==> src/rtl/bitstream_decoder.sv <==
// Stochastic bitstream decoder: counts ones per channel over 2^WINDOW_LOG2
// valid samples and presents unipolar and bipolar results via valid/ready.
module bitstream_decoder #(
    parameter int CHANNEL_COUNT = 2,
    parameter int WINDOW_LOG2   = 8
) (
    input  logic                                      clk,
    input  logic                                      rst,
    input  logic                                      start,
    input  logic                                      continuous,
    input  logic                                      stream_valid,
    input  logic [CHANNEL_COUNT-1:0]                  stream_in,
    output logic                                      busy,
    output logic                                      out_valid,
    input  logic                                      out_ready,
    output logic [CHANNEL_COUNT-1:0][WINDOW_LOG2:0]   out_count,
    output logic [CHANNEL_COUNT-1:0][WINDOW_LOG2+1:0] out_bipolar,
    output logic                                      overrun
);

    typedef enum logic {IDLE, ACCUM} state_t;

    localparam logic [WINDOW_LOG2-1:0] SAMPLE_ONE  = WINDOW_LOG2'(1);
    localparam logic [WINDOW_LOG2-1:0] SAMPLE_LAST = '1;
    localparam logic [WINDOW_LOG2+1:0] N_EXT =
        (WINDOW_LOG2+2)'(1) << WINDOW_LOG2;

    state_t state_q, state_d;

    logic [WINDOW_LOG2-1:0]                  sample_cnt;
    logic [CHANNEL_COUNT-1:0][WINDOW_LOG2:0] chan_cnt;
    logic [CHANNEL_COUNT-1:0][WINDOW_LOG2:0] chan_next;
    logic                                    take;
    logic                                    complete;
    logic                                    load;

    // Sample qualification, window end and result-load decisions
    always_comb begin
        take     = (state_q == ACCUM) && stream_valid && !start;
        complete = take && (sample_cnt == SAMPLE_LAST);
        load     = complete && (!out_valid || out_ready);
        for (int i = 0; i < CHANNEL_COUNT; i++) begin
            chan_next[i] = chan_cnt[i]
                         + {{WINDOW_LOG2{1'b0}}, stream_in[i]};
        end
    end

    // Next-state logic; start always (re)opens a window
    always_comb begin
        state_d = state_q;
        unique case (state_q)
            IDLE: begin
                if (start) state_d = ACCUM;
            end
            ACCUM: begin
                if (start)         state_d = ACCUM;
                else if (complete) state_d = continuous ? ACCUM : IDLE;
            end
            default: state_d = IDLE;
        endcase
    end

    // State register
    always_ff @(posedge clk) begin
        if (rst) state_q <= IDLE;
        else     state_q <= state_d;
    end

    // Sample and channel accumulators; cleared at start and window end
    always_ff @(posedge clk) begin
        if (rst || start) begin
            sample_cnt <= '0;
            chan_cnt   <= '0;
        end else if (complete) begin
            sample_cnt <= '0;
            chan_cnt   <= '0;
        end else if (take) begin
            sample_cnt <= sample_cnt + SAMPLE_ONE;
            chan_cnt   <= chan_next;
        end
    end

    // Result registers and output handshake
    always_ff @(posedge clk) begin
        if (rst) begin
            out_valid   <= 1'b0;
            out_count   <= '0;
            out_bipolar <= '0;
        end else if (load) begin
            out_valid <= 1'b1;
            out_count <= chan_next;
            for (int i = 0; i < CHANNEL_COUNT; i++) begin
                out_bipolar[i] <= {chan_next[i], 1'b0} - N_EXT;
            end
        end else if (out_valid && out_ready) begin
            out_valid <= 1'b0;
        end
    end

    // Sticky flag for a finished window lost to backpressure
    always_ff @(posedge clk) begin
        if (rst || start)                       overrun <= 1'b0;
        else if (complete && out_valid && !out_ready) overrun <= 1'b1;
    end

    assign busy = (state_q == ACCUM);

endmodule

==> config.mk <==
export PLATFORM = ihp-sg13g2
export DESIGN_NAME = bitstream_decoder
export DESIGN_NICKNAME = d
export VERILOG_FILES = /design/src/rtl/bitstream_decoder.sv
export SDC_FILE = /design/constraint.sdc
export NUM_CORES = 1
export LEC_CHECK = 0
export BUFFER_PORTS_ARGS = -buffer_cell sg13g2_buf_4
export CAP_MARGIN = 20
export CORE_MARGIN = 25
export CORE_UTILIZATION = 57
export CTS_CLUSTER_SIZE = 6
export DETAILED_ROUTE_END_ITERATION = 10
export PLACE_DENSITY = 0.88
export SYNTH_ARGS = -nofsm -noshare
export SYNTH_HDL_FRONTEND = slang
export SYNTH_SLANG_ARGS = --single-unit
==> constraint.sdc <==
create_clock -name clk -period 1.3 [get_ports clk]
set_input_delay 0.13 -clock clk [delete_from_list [all_inputs] [get_ports clk]]
set_output_delay 0.13 -clock clk [all_outputs]
set_load 0.005 [all_outputs]
Word-level counts from Yosys, hierarchy flattened

Cells that the tools add are included.

Bits in registers: 67
Latch bits: 0
Memory bits (writable): 0
ROM bits: 0
Input port bits: 8
Output and inout port bits: 41
Word-level logic and storage cells: 38
Memories: 0

Add/sub/neg operators: 5
Multipliers: 0
Divide/modulo/power cells: 0
Order comparisons: 0
Eq/ne operators: 1
Shift-type cells: 0
Multiplexer cells: 7
Bitwise logic cells: 1
Reduce and logical (&&, ||, !) cells: 14

Operators by type and width:

| operator                                            | number |
|---|---|
| subtractor 10 x 9 -> 10 bit (second input constant) | 2 |
| adder 9 x 1 -> 9 bit                                | 2 |
| adder 8 x 1 -> 8 bit (second input constant)        | 1 |
| equality test 8 bit (second input constant)         | 1 |
| logical AND 1 bit                                   | 7 |
| two-way mux 1 bit                                   | 6 |
| zero test 1 bit                                     | 3 |
| logical OR 1 bit                                    | 2 |
| case mux 1 bit (2 select lines)                     | 1 |
| nonzero test 2 bit                                  | 1 |
| OR reduction 2 bit                                  | 1 |
| inverter 1 bit                                      | 1 |

Depth between registers and ports, before layout

Gate-level depths: netlist of the first run.

Word-level depth: 6
Mapped depth: 8
Mapped depth without buffers: 4

Worst setup path before layout of the first run

OpenSTA, ideal clock, no wires.

Path kind: reg2reg
Start point: register sample_cnt[1]
End point: register chan_cnt[6] (netlist bit)
Setup time: 119 ps
Arrival time: 986 ps
Required time: 1181 ps
Path slack: 195 ps
Stages on the path, launching flop included: 8
Buffers on the path: 3
Period minus slack after synthesis: 1105 ps
Cells stage by stage: dfrbpq_1 > nand3_1 > or4_1 > buf_2 > nand2b_1 > buf_2 > buf_4 > nor2_1

Cells in the longest elaborated chain, start to end: 3

Ends and longest elaborated chain:

| item                                | line | text |
|---|---|---|
| start, declared                     | 30   | `logic [WINDOW_LOG2-1:0] sample_cnt;` |
| start signal, assigned              | 78   | `sample_cnt <= sample_cnt + SAMPLE_ONE;` |
| equality test 8 bit                 | 40   | `complete = take && (sample_cnt == SAMPLE_LAST);` |
| logical AND 1 bit                   | 40   |  |
| OR reduction 2 bit (no source line) | --   |  |
| end signal, assigned                | 79   | `chan_cnt <= chan_next;` |
| end, declared                       | 31   | `logic [CHANNEL_COUNT-1:0][WINDOW_LOG2:0] chan_cnt;` |

Every way passes these cells.
A chain may end at the register's enable or synchronous reset.

Worst setup path in the final report of the first run

Start point: register sample_cnt[1]
End point: register out_count[4] (netlist bit)

Cells in the longest elaborated chain, start to end: 3

Ends and longest elaborated chain:

| item                 | line | text |
|---|---|---|
| equality test 8 bit  | 40   |  |
| logical AND 1 bit    | 40   |  |
| logical AND 1 bit    | 41   | `load = complete && (!out_valid \|\| out_ready);` |
| end signal, assigned | 91   | `out_count <= chan_next;` |
| end, declared        | 16   | `output logic [CHANNEL_COUNT-1:0][WINDOW_LOG2:0] out_count,` |

Every way passes these cells.

==> flow_summary.json, run 1 <==
{
  "final_core_util": 0.741,
  "num_vias": 2440,
  "die_h_um": 145,
  "syn_to_final_growth_pct": 24.0,
  "antenna_left": 0,
  "multi_input_area_um2": 2200,
  "startpoint_type": "flip-flop",
  "dpl_cell_area_um2": 6070,
  "finalCriticalPeriod_ps": 1230,
  "worst-path-max-fanout": 6,
  "ios": 49,
  "ir_drop_mv": 2.89,
  "synth_top_area_cell": "dfrbpq_1",
  "dieWidth_um": 145,
  "drtPass1Iterations": 4,
  "die_area_um2": 20900,
  "overflow": 0,
  "final_area_um2": 6330,
  "crit_path_end_kind": "flip-flop",
  "yosys.area.top_type_share": 0.490,
  "status": "complete, no violations",
  "htreeDepth": 3,
  "fanout_violations": 0,
  "clock_tree.buffer_depth": 2,
  "yosys.cell_count.top_type": "dfrbpq_1",
  "cts_tree": "built",
  "synth_area_leaders": "dfrbpq_1 49%, xnor2_1 8.5%, nor3_1 6.8%",
  "synth_ff_type": "dfrbpq_1",
  "synth_commonest_cells": "51 x dfrbpq_1, 40 x nor2_1, 38 x nor3_1, 35 x buf_1, 30 x xnor2_1",
  "initial_utilization": 0.598,
  "critPathRequiredTime_ps": 1420,
  "skew_ps": 6.85,
  "synth.yosys.seq_area_share": 0.490,
  "antenna_found_initial": 0,
  "p_leak_nw": 175,
  "critPathArrivalTime_ps": 1350,
  "path_clk_slew_ps": 50,
  "hold_viol_final": 0,
  "core_area_um2": 8530,
  "grt_pass1_vias": 2406,
  "dpl_worst_slack_ps": 21.8,
  "drt_iter0_drc": 297,
  "tns_ps": 0,
  "powerDensity_nw_per_um2": 443,
  "postSynthAreaPerCell_um2": 15.7,
  "cts_root_buf": "buf_4",
  "finalMaxSlewViolations": 0,
  "grt_pass1_wl_um": 16100,
  "groute.usage.overall": 0.0676,
  "netlist_area_um2": 5100,
  "maxCapViolations": 0,
  "worst_slack_ps": 66.9,
  "drive_above_1_share": 0.171,
  "dp_hpwl_um": 8020,
  "final_cell_count_no_fill": 433,
  "yosys_warnings": 1,
  "setup_viol": 0,
  "antenna_cells": 0,
  "syn_inst": 325,
  "ys_ff_latch": 51,
  "fp-row-count": 24,
  "whs_ps": 40.5,
  "nets": 438,
  "slew-limit-headroom": 0.888,
  "grt_max_degree": 9,
  "fillers": 373,
  "ctsHoldBuffers": 0,
  "gp_congestion": 0.549,
  "cts_buffers": 9,
  "min_path_type": "input pin to flip-flop",
  "wl_um": 10100,
  "portBuffers": 46,
  "tap-cell-count": 0,
  "ys_types": 28,
  "remaining_drc_errors": 0,
  "clock_latency_ps": 240,
  "fin_crit_sh": 0.949,
  "fmax_mhz": 811,
  "dp_cells": 413,
  "worstMarginPinSlew_ps": 281,
  "wl_per_cell_um": 23.4,
  "cts_sinks": 51,
  "p_total_mw": 2.81,
  "crit_type": "flip-flop to flip-flop",
  "via_per_inst": 5.64,
  "seq_area_um2": 2500
}
final cells by class:
| class | instances | area share |
|---|---|---|
| flip-flops and latches | 51 | 0.395 |
| tie cells | 53 | 0.0608 |
| inverters | 19 | 0.0163 |
| repair buffers | 84 | 0.154 |
| multi-input cells | 212 | 0.348 |
| clock buffers | 9 | 0.0206 |
| clock inverters | 5 | 0.00430 |
cell families after synthesis:
group                     share of synthesized area
xor gates and xnor gates                     0.0910
and+or+nand+nor                               0.252
AOI/OAI and AO/OA                            0.0825
buffers and inverters                        0.0818
other                                       0.00284
DFF                                           0.490
state kept, by name (all words and copies together) (netlist names):
signal and flops:
out_bipolar 4, overrun 1, out_valid 1, chan_cnt 18, out_count 18, sample_cnt 8
busy 1
report_power, final:
part / internal (mW) / total [mW] / switching (mW)
Clock: 0.267 / 0.611 / 0.345
Combinational: 0.0245 / 0.0756 / 0.0510
Sequential: 2.12 / 2.12 / 0.00191
routing by layer:
metal   track usage  wire length, um
Metal2        0.177             5270
Metal3        0.102             4540
Metal5            0                0
Metal4     0.000214              323
timing repair:
item,CTS,global route
pin swaps,1,4
setup endpoints to repair,1,27
setup buffers,2,4
gates resized for setup,0,10
path summary, 6_finish.rpt:
check | depth (start not counted) | start | endpoint | slack [ps]
hold reg to reg | 2 | overrun | overrun | 300
setup / recovery | 6 | sample_cnt[1] | out_count[4] | 70
hold / removal | 2 | rst | out_valid | 40
setup reg to reg | 6 | sample_cnt[1] | out_count[4] | 70
placed cells by master (no fill, tap or decap), types with 2 or more instances in the layout:
master    Yosys  routed
o21ai_1      15      15
xnor2_1      30      30
and4_1        4       4
nor2_1       40      40
a21o_1        2       2
or3_1         5       5
dfrbpq_1     51      49
a221oi_1      6       6
buf_1        35      26
nand2_1       9       8
nor4_2        1       3
nand4_1      11      11
or4_1         2       2
and3_1        5       5
tiehi         1      51
xor2_1        2       2
nor3_1       38      38
nand2b_1      5       4
nand3_1       6       6
buf_4         1      57
nand3b_1      2       2
inv_1        19      24
dfrbpq_2      0       2
nor4_1        8       6
tielo         1       2
buf_2         5      10
a21oi_1      19      19
critical path: stages, from the launching register on:
cell and delay [ps]:
dfrbpq_1 210, nand3_1 160, buf_1 120, or4_1 250, buf_1 150, nor4_1 160
nor3_1 60
No activity file was read; power rests on OpenSTA's default activity.
==> run 2: changes to the inputs <==
--- a/config.mk
+++ b/config.mk
@@ -5,13 +5,16 @@
 export SDC_FILE = /design/constraint.sdc
 export NUM_CORES = 1
 export LEC_CHECK = 0
+export ABC_AREA = 1
 export BUFFER_PORTS_ARGS = -buffer_cell sg13g2_buf_4
 export CAP_MARGIN = 20
 export CORE_MARGIN = 25
-export CORE_UTILIZATION = 57
+export CORE_UTILIZATION = 56
 export CTS_CLUSTER_SIZE = 6
 export DETAILED_ROUTE_END_ITERATION = 10
 export PLACE_DENSITY = 0.88
+export SKIP_CTS_REPAIR_TIMING = 1
+export SLEW_MARGIN = 10
 export SYNTH_ARGS = -nofsm -noshare
 export SYNTH_HDL_FRONTEND = slang
 export SYNTH_SLANG_ARGS = --single-unit
==> flow_summary.json, run 2 <==
{
  "finalMaxSlewViolations": 0,
  "crit_type": "flip-flop to flip-flop",
  "setup_viol": 0,
  "min_path_type": "input pin to flip-flop",
  "clkPwrFrac": 0.213,
  "yosys.cell_count.top_type": "nand2_1",
  "hold_start": "rst",
  "antenna_cells": 0,
  "internal-power_mw": 2.41,
  "tns_ps": 0,
  "antenna_found_initial": 0,
  "final_cell_mix": "68 x nand2_1, 57 x buf_4, 51 x tiehi, 47 x dfrbpq_1, 40 x nor2_1",
  "p_leak_nw": 153,
  "finalCriticalPeriod_ps": 1230,
  "drt_iter0_drc": 102,
  "whs_ps": 53.8,
  "final_common_cell": "nand2_1",
  "synth_top_area_cell": "dfrbpq_1",
  "num_vias": 2119,
  "cts_root_buf": "buf_4",
  "holdPathStages": 2,
  "p_comb_frac": 0.029,
  "pwr-share-seq": 0.757,
  "synth.yosys.seq_area_share": 0.532,
  "final_core_util": 0.757,
  "ys_ff_latch": 51,
  "powerDensity_nw_per_um2": 470,
  "worstMarginPinSlew_ps": 173,
  "clock_latency_ps": 220,
  "ys_types": 22,
  "overflow": 0,
  "dp_hpwl_um": 6850,
  "worst-path-max-fanout": 7,
  "dpl_worst_slack_ps": -30.6,
  "clock_tree.buffer_depth": 2,
  "hold_end": "out_valid",
  "netlist_area_um2": 4700,
  "cp_slowest_cell": "dfrbpq_2",
  "critPathArrivalTime_ps": 1340,
  "hold_viol_final": 0,
  "maxCapViolations": 0,
  "syn_to_final_growth_pct": 27.2,
  "postSynthAreaPerCell_um2": 14.9,
  "rrSetupSlack_ps": 70,
  "power.switching_mw": 0.390,
  "via_per_inst": 4.93,
  "drtPass1Iterations": 4,
  "max_stage_delay_ps": 210,
  "initial_utilization": 0.595,
  "core_area_um2": 7890,
  "crit_path_end_kind": "flip-flop",
  "fin_crit_sh": 0.949,
  "die_area_um2": 20000,
  "die_h_um": 142,
  "grt_max_degree": 9,
  "startpoint_type": "flip-flop",
  "fanout_violations": 0,
  "dp_cells": 412,
  "status": "complete, no violations",
  "grt_pass1_vias": 2143,
  "critPathRequiredTime_ps": 1410,
  "cts_tree": "built",
  "ir_drop_mv": 5.92,
  "skew_ps": 4.28,
  "nets": 435,
  "cts_sinks": 51,
  "synth_area_leaders": "dfrbpq_1 53%, nand2_1 11%, a21oi_1 7.1%",
  "slew-limit-headroom": 0.931,
  "groute.usage.overall": 0.0596,
  "rr_worst_depth": 9,
  "r2r-end": "out_count[10]",
  "wl_um": 8530,
  "final_area_um2": 5970,
  "htreeDepth": 3,
  "ios": 49,
  "tap-cell-count": 0,
  "wl_per_cell_um": 19.8,
  "drive_above_1_share": 0.209,
  "synth_commonest_cells": "69 x nand2_1, 51 x dfrbpq_1, 42 x nor2_1, 37 x a21oi_1, 30 x inv_1",
  "worst-path-buf-inv": 2,
  "worst-path-stages": 9,
  "rsz0062_at_grt": "yes",
  "dieWidth_um": 142,
  "r2r_start": "sample_cnt[2]",
  "fp-row-count": 23,
  "synth_ff_type": "dfrbpq_1",
  "antenna_left": 0,
  "top_regs": "chan_cnt: 18 flops, out_count: 18 flops, sample_cnt: 8 flops",
  "gp_congestion": 0.528,
  "worst_slack_ps": 66.8,
  "swShare": 0.139,
  "syn_inst": 315,
  "fmax_mhz": 811,
  "final_cell_count_no_fill": 430,
  "dpl_cell_area_um2": 5720,
  "crit_family": "simple AND/OR/NAND/NOR gates",
  "path_clk_slew_ps": 50,
  "p_total_mw": 2.80,
  "yosys_warnings": 1,
  "crit_chain": "nand3_1, nor2b_1, nand4_1, nor3_2, nand2_2, buf_4, buf_2, nand2_1, a21oi_1",
  "yosys.area.top_type_share": 0.532,
  "portBuffers": 46,
  "cts_buffers": 9,
  "remaining_drc_errors": 0,
  "grt_pass1_wl_um": 13300
}
-- run 2: cell types whose count changed after synthesis, sizes merged, moves of 5 or more --
cell,change
and3,-5
nor3,-25
nand2b,-5
or3,-5
xnor2,-16
buf,-15
nand4,-7
nand2,+65
o21ai,-12
nor2,+6
inv,+13
a21oi,+18
nor4,-9
a221oi,-6
-- run 2: cells by family after synthesis --
family	count (synthesis)	share of synthesized area
other	2	0.00309
buffers and inverters	58	0.0831
AO/OA/AOI/OAI	40	0.0773
flip-flops	51	0.532
XOR/XNOR	18	0.0556
AND/OR/NAND/NOR	146	0.249
-- run 2: layout make-up --
type | count | area (um^2)
Clock buffer | 9 | 131
Clock inverter | 5 | 27.2
Fill cell | 356 | 1910
Inverter | 32 | 183
Multi-Input combinational cell | 204 | 1810
Sequential cell | 51 | 2510
Tie cell | 53 | 385
Timing Repair Buffer | 76 | 933
-- run 2: power groups by stage --
| stage | Clock, mW | Sequential [mW] | Combinational [mW] |
|---|---|---|---|
| global placement | 0 | 2.15 | 0.0728 |
| finish | 0.598 | 2.12 | 0.0827 |
| global route | 0.671 | 2.12 | 0.0935 |
| floorplan | 0 | 2.15 | 0.0461 |
| detailed placement | 0 | 2.15 | 0.0749 |
| CTS | 0.618 | 2.12 | 0.0754 |
-- run 2: how the worst max path moves through the flow --
stage | startpoint | to | slack, ps
after global routing | sample_cnt[2] | out_count[10] | -10
after detailed placement | chan_cnt[9] | chan_cnt[17] | -30
after floorplan | chan_cnt[0] | out_count[8] | 180
after CTS | chan_cnt[9] | chan_cnt[17] | -90
after global placement | chan_cnt[9] | out_count[17] | 20
final | sample_cnt[2] | out_count[10] | 70
-- run 2: layer usage --
metal / vias to the layer above / routed length [um] / GRT usage
Metal2: 902 / 4840 / 0.157
Metal3: 28 / 3520 / 0.0885
Metal4: 2 / 170 / 0.000700
Metal1: 1187 / - / -
Metal5: - / 4 / 0
==> run 3: changes to the inputs <==
--- a/config.mk
+++ b/config.mk
@@ -8,13 +8,13 @@
 export ABC_AREA = 1
 export BUFFER_PORTS_ARGS = -buffer_cell sg13g2_buf_4
 export CAP_MARGIN = 20
-export CORE_MARGIN = 25
 export CORE_UTILIZATION = 56
 export CTS_CLUSTER_SIZE = 6
 export DETAILED_ROUTE_END_ITERATION = 10
+export HOLD_SLACK_MARGIN = 0.02
 export PLACE_DENSITY = 0.88
 export SKIP_CTS_REPAIR_TIMING = 1
-export SLEW_MARGIN = 10
+export SLEW_MARGIN = 20
 export SYNTH_ARGS = -nofsm -noshare
 export SYNTH_HDL_FRONTEND = slang
 export SYNTH_SLANG_ARGS = --single-unit
==> flow_summary.json, run 3 (same netlist as run 2, synthesis figures left out) <==
{
  "worst_slack_ps": 51.9,
  "drt_iter0_drc": 92,
  "worstMarginPinSlew_ps": 176,
  "grtUsagemetal2": 0.193,
  "dp_hpwl_um": 6460,
  "r2r-end": "out_bipolar[9]",
  "initial_utilization": 0.592,
  "htreeDepth": 3,
  "fanout_violations": 0,
  "antenna_left": 0,
  "wl_um": 8270,
  "hold_viol_final": 0,
  "skew_ps": 4.29,
  "gp_congestion": 0.473,
  "startpoint_type": "flip-flop",
  "whs_ps": 56.6,
  "nets": 437,
  "fillers": 342,
  "use_metal3": 0.104,
  "p_leak_nw": 157,
  "antenna_cells": 0,
  "critPathRequiredTime_ps": 1430,
  "fmax_mhz": 801,
  "critPathArrivalTime_ps": 1370,
  "portBuffers": 46,
  "rsz0062_at_grt": "yes",
  "rrSetupSlack_ps": 50,
  "cts_tree": "built",
  "die_area_um2": 16000,
  "crit_path_end_kind": "flip-flop",
  "grt_max_degree": 9,
  "hold_start": "rst",
  "clock_tree.buffer_depth": 2,
  "groute.usage.overall": 0.0715,
  "fin_crit_sh": 0.960,
  "powerDensity_nw_per_um2": 467,
  "top_usage_layer": "Metal2",
  "top_regs": "chan_cnt: 18 flops, out_count: 18 flops, sample_cnt: 8 flops",
  "cts_sinks": 51,
  "rr_worst_depth": 9,
  "grt_pass1_vias": 2078,
  "wl_per_cell_um": 19.1,
  "syn_to_final_growth_pct": 28.2,
  "final_cell_mix": "64 x nand2_1, 58 x buf_4, 51 x tiehi, 48 x dfrbpq_1, 37 x a21oi_1",
  "via_per_inst": 5.02,
  "fp-row-count": 23,
  "final_common_cell": "nand2_1",
  "tns_ps": 0,
  "grt_pass1_wl_um": 12800,
  "ir_drop_mv": 5.21,
  "finalMaxSlewViolations": 0,
  "status": "complete, no violations",
  "drtPass1Iterations": 4,
  "setup_viol": 0,
  "worst-path-max-fanout": 8,
  "ios": 49,
  "cts_root_buf": "buf_4",
  "r2r_start": "busy",
  "maxCapViolations": 0,
  "p_total_mw": 2.81,
  "min_path_type": "input pin to flip-flop",
  "tap-cell-count": 0,
  "crit_type": "flip-flop to flip-flop",
  "cts_buffers": 9,
  "dieWidth_um": 127,
  "remaining_drc_errors": 0,
  "num_vias": 2169,
  "core_area_um2": 7930,
  "metal4_usage": 0,
  "holdPathStages": 2,
  "overflow": 0,
  "hold_end": "out_valid",
  "clock_latency_ps": 230,
  "die_h_um": 127,
  "antenna_found_initial": 0,
  "dpl_worst_slack_ps": -24.1,
  "slew-limit-headroom": 0.930,
  "path_clk_slew_ps": 50,
  "drive_above_1_share": 0.225,
  "finalCriticalPeriod_ps": 1250
}
## run 3: cell types whose count changed in the layout (fill, tap and decap cells not counted)
cell,before,now
nor2_2,6,11
nand2_1,68,64
dfrbpq_2,4,3
buf_1,18,20
buf_2,9,8
buf_4,57,58
a21oi_2,1,0
dfrbpq_1,47,48
nor2_1,40,35
a21oi_1,36,37
nand2_2,6,10
## run 3: layout make-up
type / count / area, um^2 / area share
Clock buffer: 9 / 131 / 0.0217
Inverter: 32 / 183 / 0.0304
Clock inverter: 5 / 27.2 / 0.00452
Sequential cell: 51 / 2500 / 0.416
Multi-Input combinational cell: 204 / 1840 / 0.305
Timing Repair Buffer: 78 / 953 / 0.158
Tie cell: 53 / 385 / 0.0639
## run 3: power by group
part	switching [mW]	total [mW]	internal (mW)
registers	0.00305	2.12	2.12
clock network	0.338	0.605	0.267
logic	0.0565	0.0847	0.0282
## run 3: per-layer routing
metal   part of all wire  routed length, um
Metal3              0.41               3380
Metal4             0.027                222
Metal2              0.56               4660
Metal5                 0                  0
## run 3: through the flow
step	util	instance area, um^2	instances
after floorplan	-	5070	366
after global placement	0.718	5700	409
after detailed placement	0.718	5700	409
after CTS	0.738	5850	423
after global routing	0.759	6020	432
final	0.759	6020	432
## run 3: how the worst max path moves through the flow
stage | from | endpoint | cells after the start
after floorplan | chan_cnt[0] | out_count[8] | 9
after global placement | stream_in[1] | out_count[17] | 10
after detailed placement | chan_cnt[9] | out_count[17] | 9
after CTS | chan_cnt[9] | out_count[17] | 9
after global routing | busy | out_bipolar[9] | 9
final | busy | out_bipolar[9] | 9
## run 3: critical path, cell delays in order (launching register included)
cell and delay (ps):
dfrbpq_2 210, nand2_2 70, nor3_2 140, nand4_1 200
nor3_2 130, nand3_1 120, buf_4 120, buf_2 80
nor2_2 50, nor2_2 30
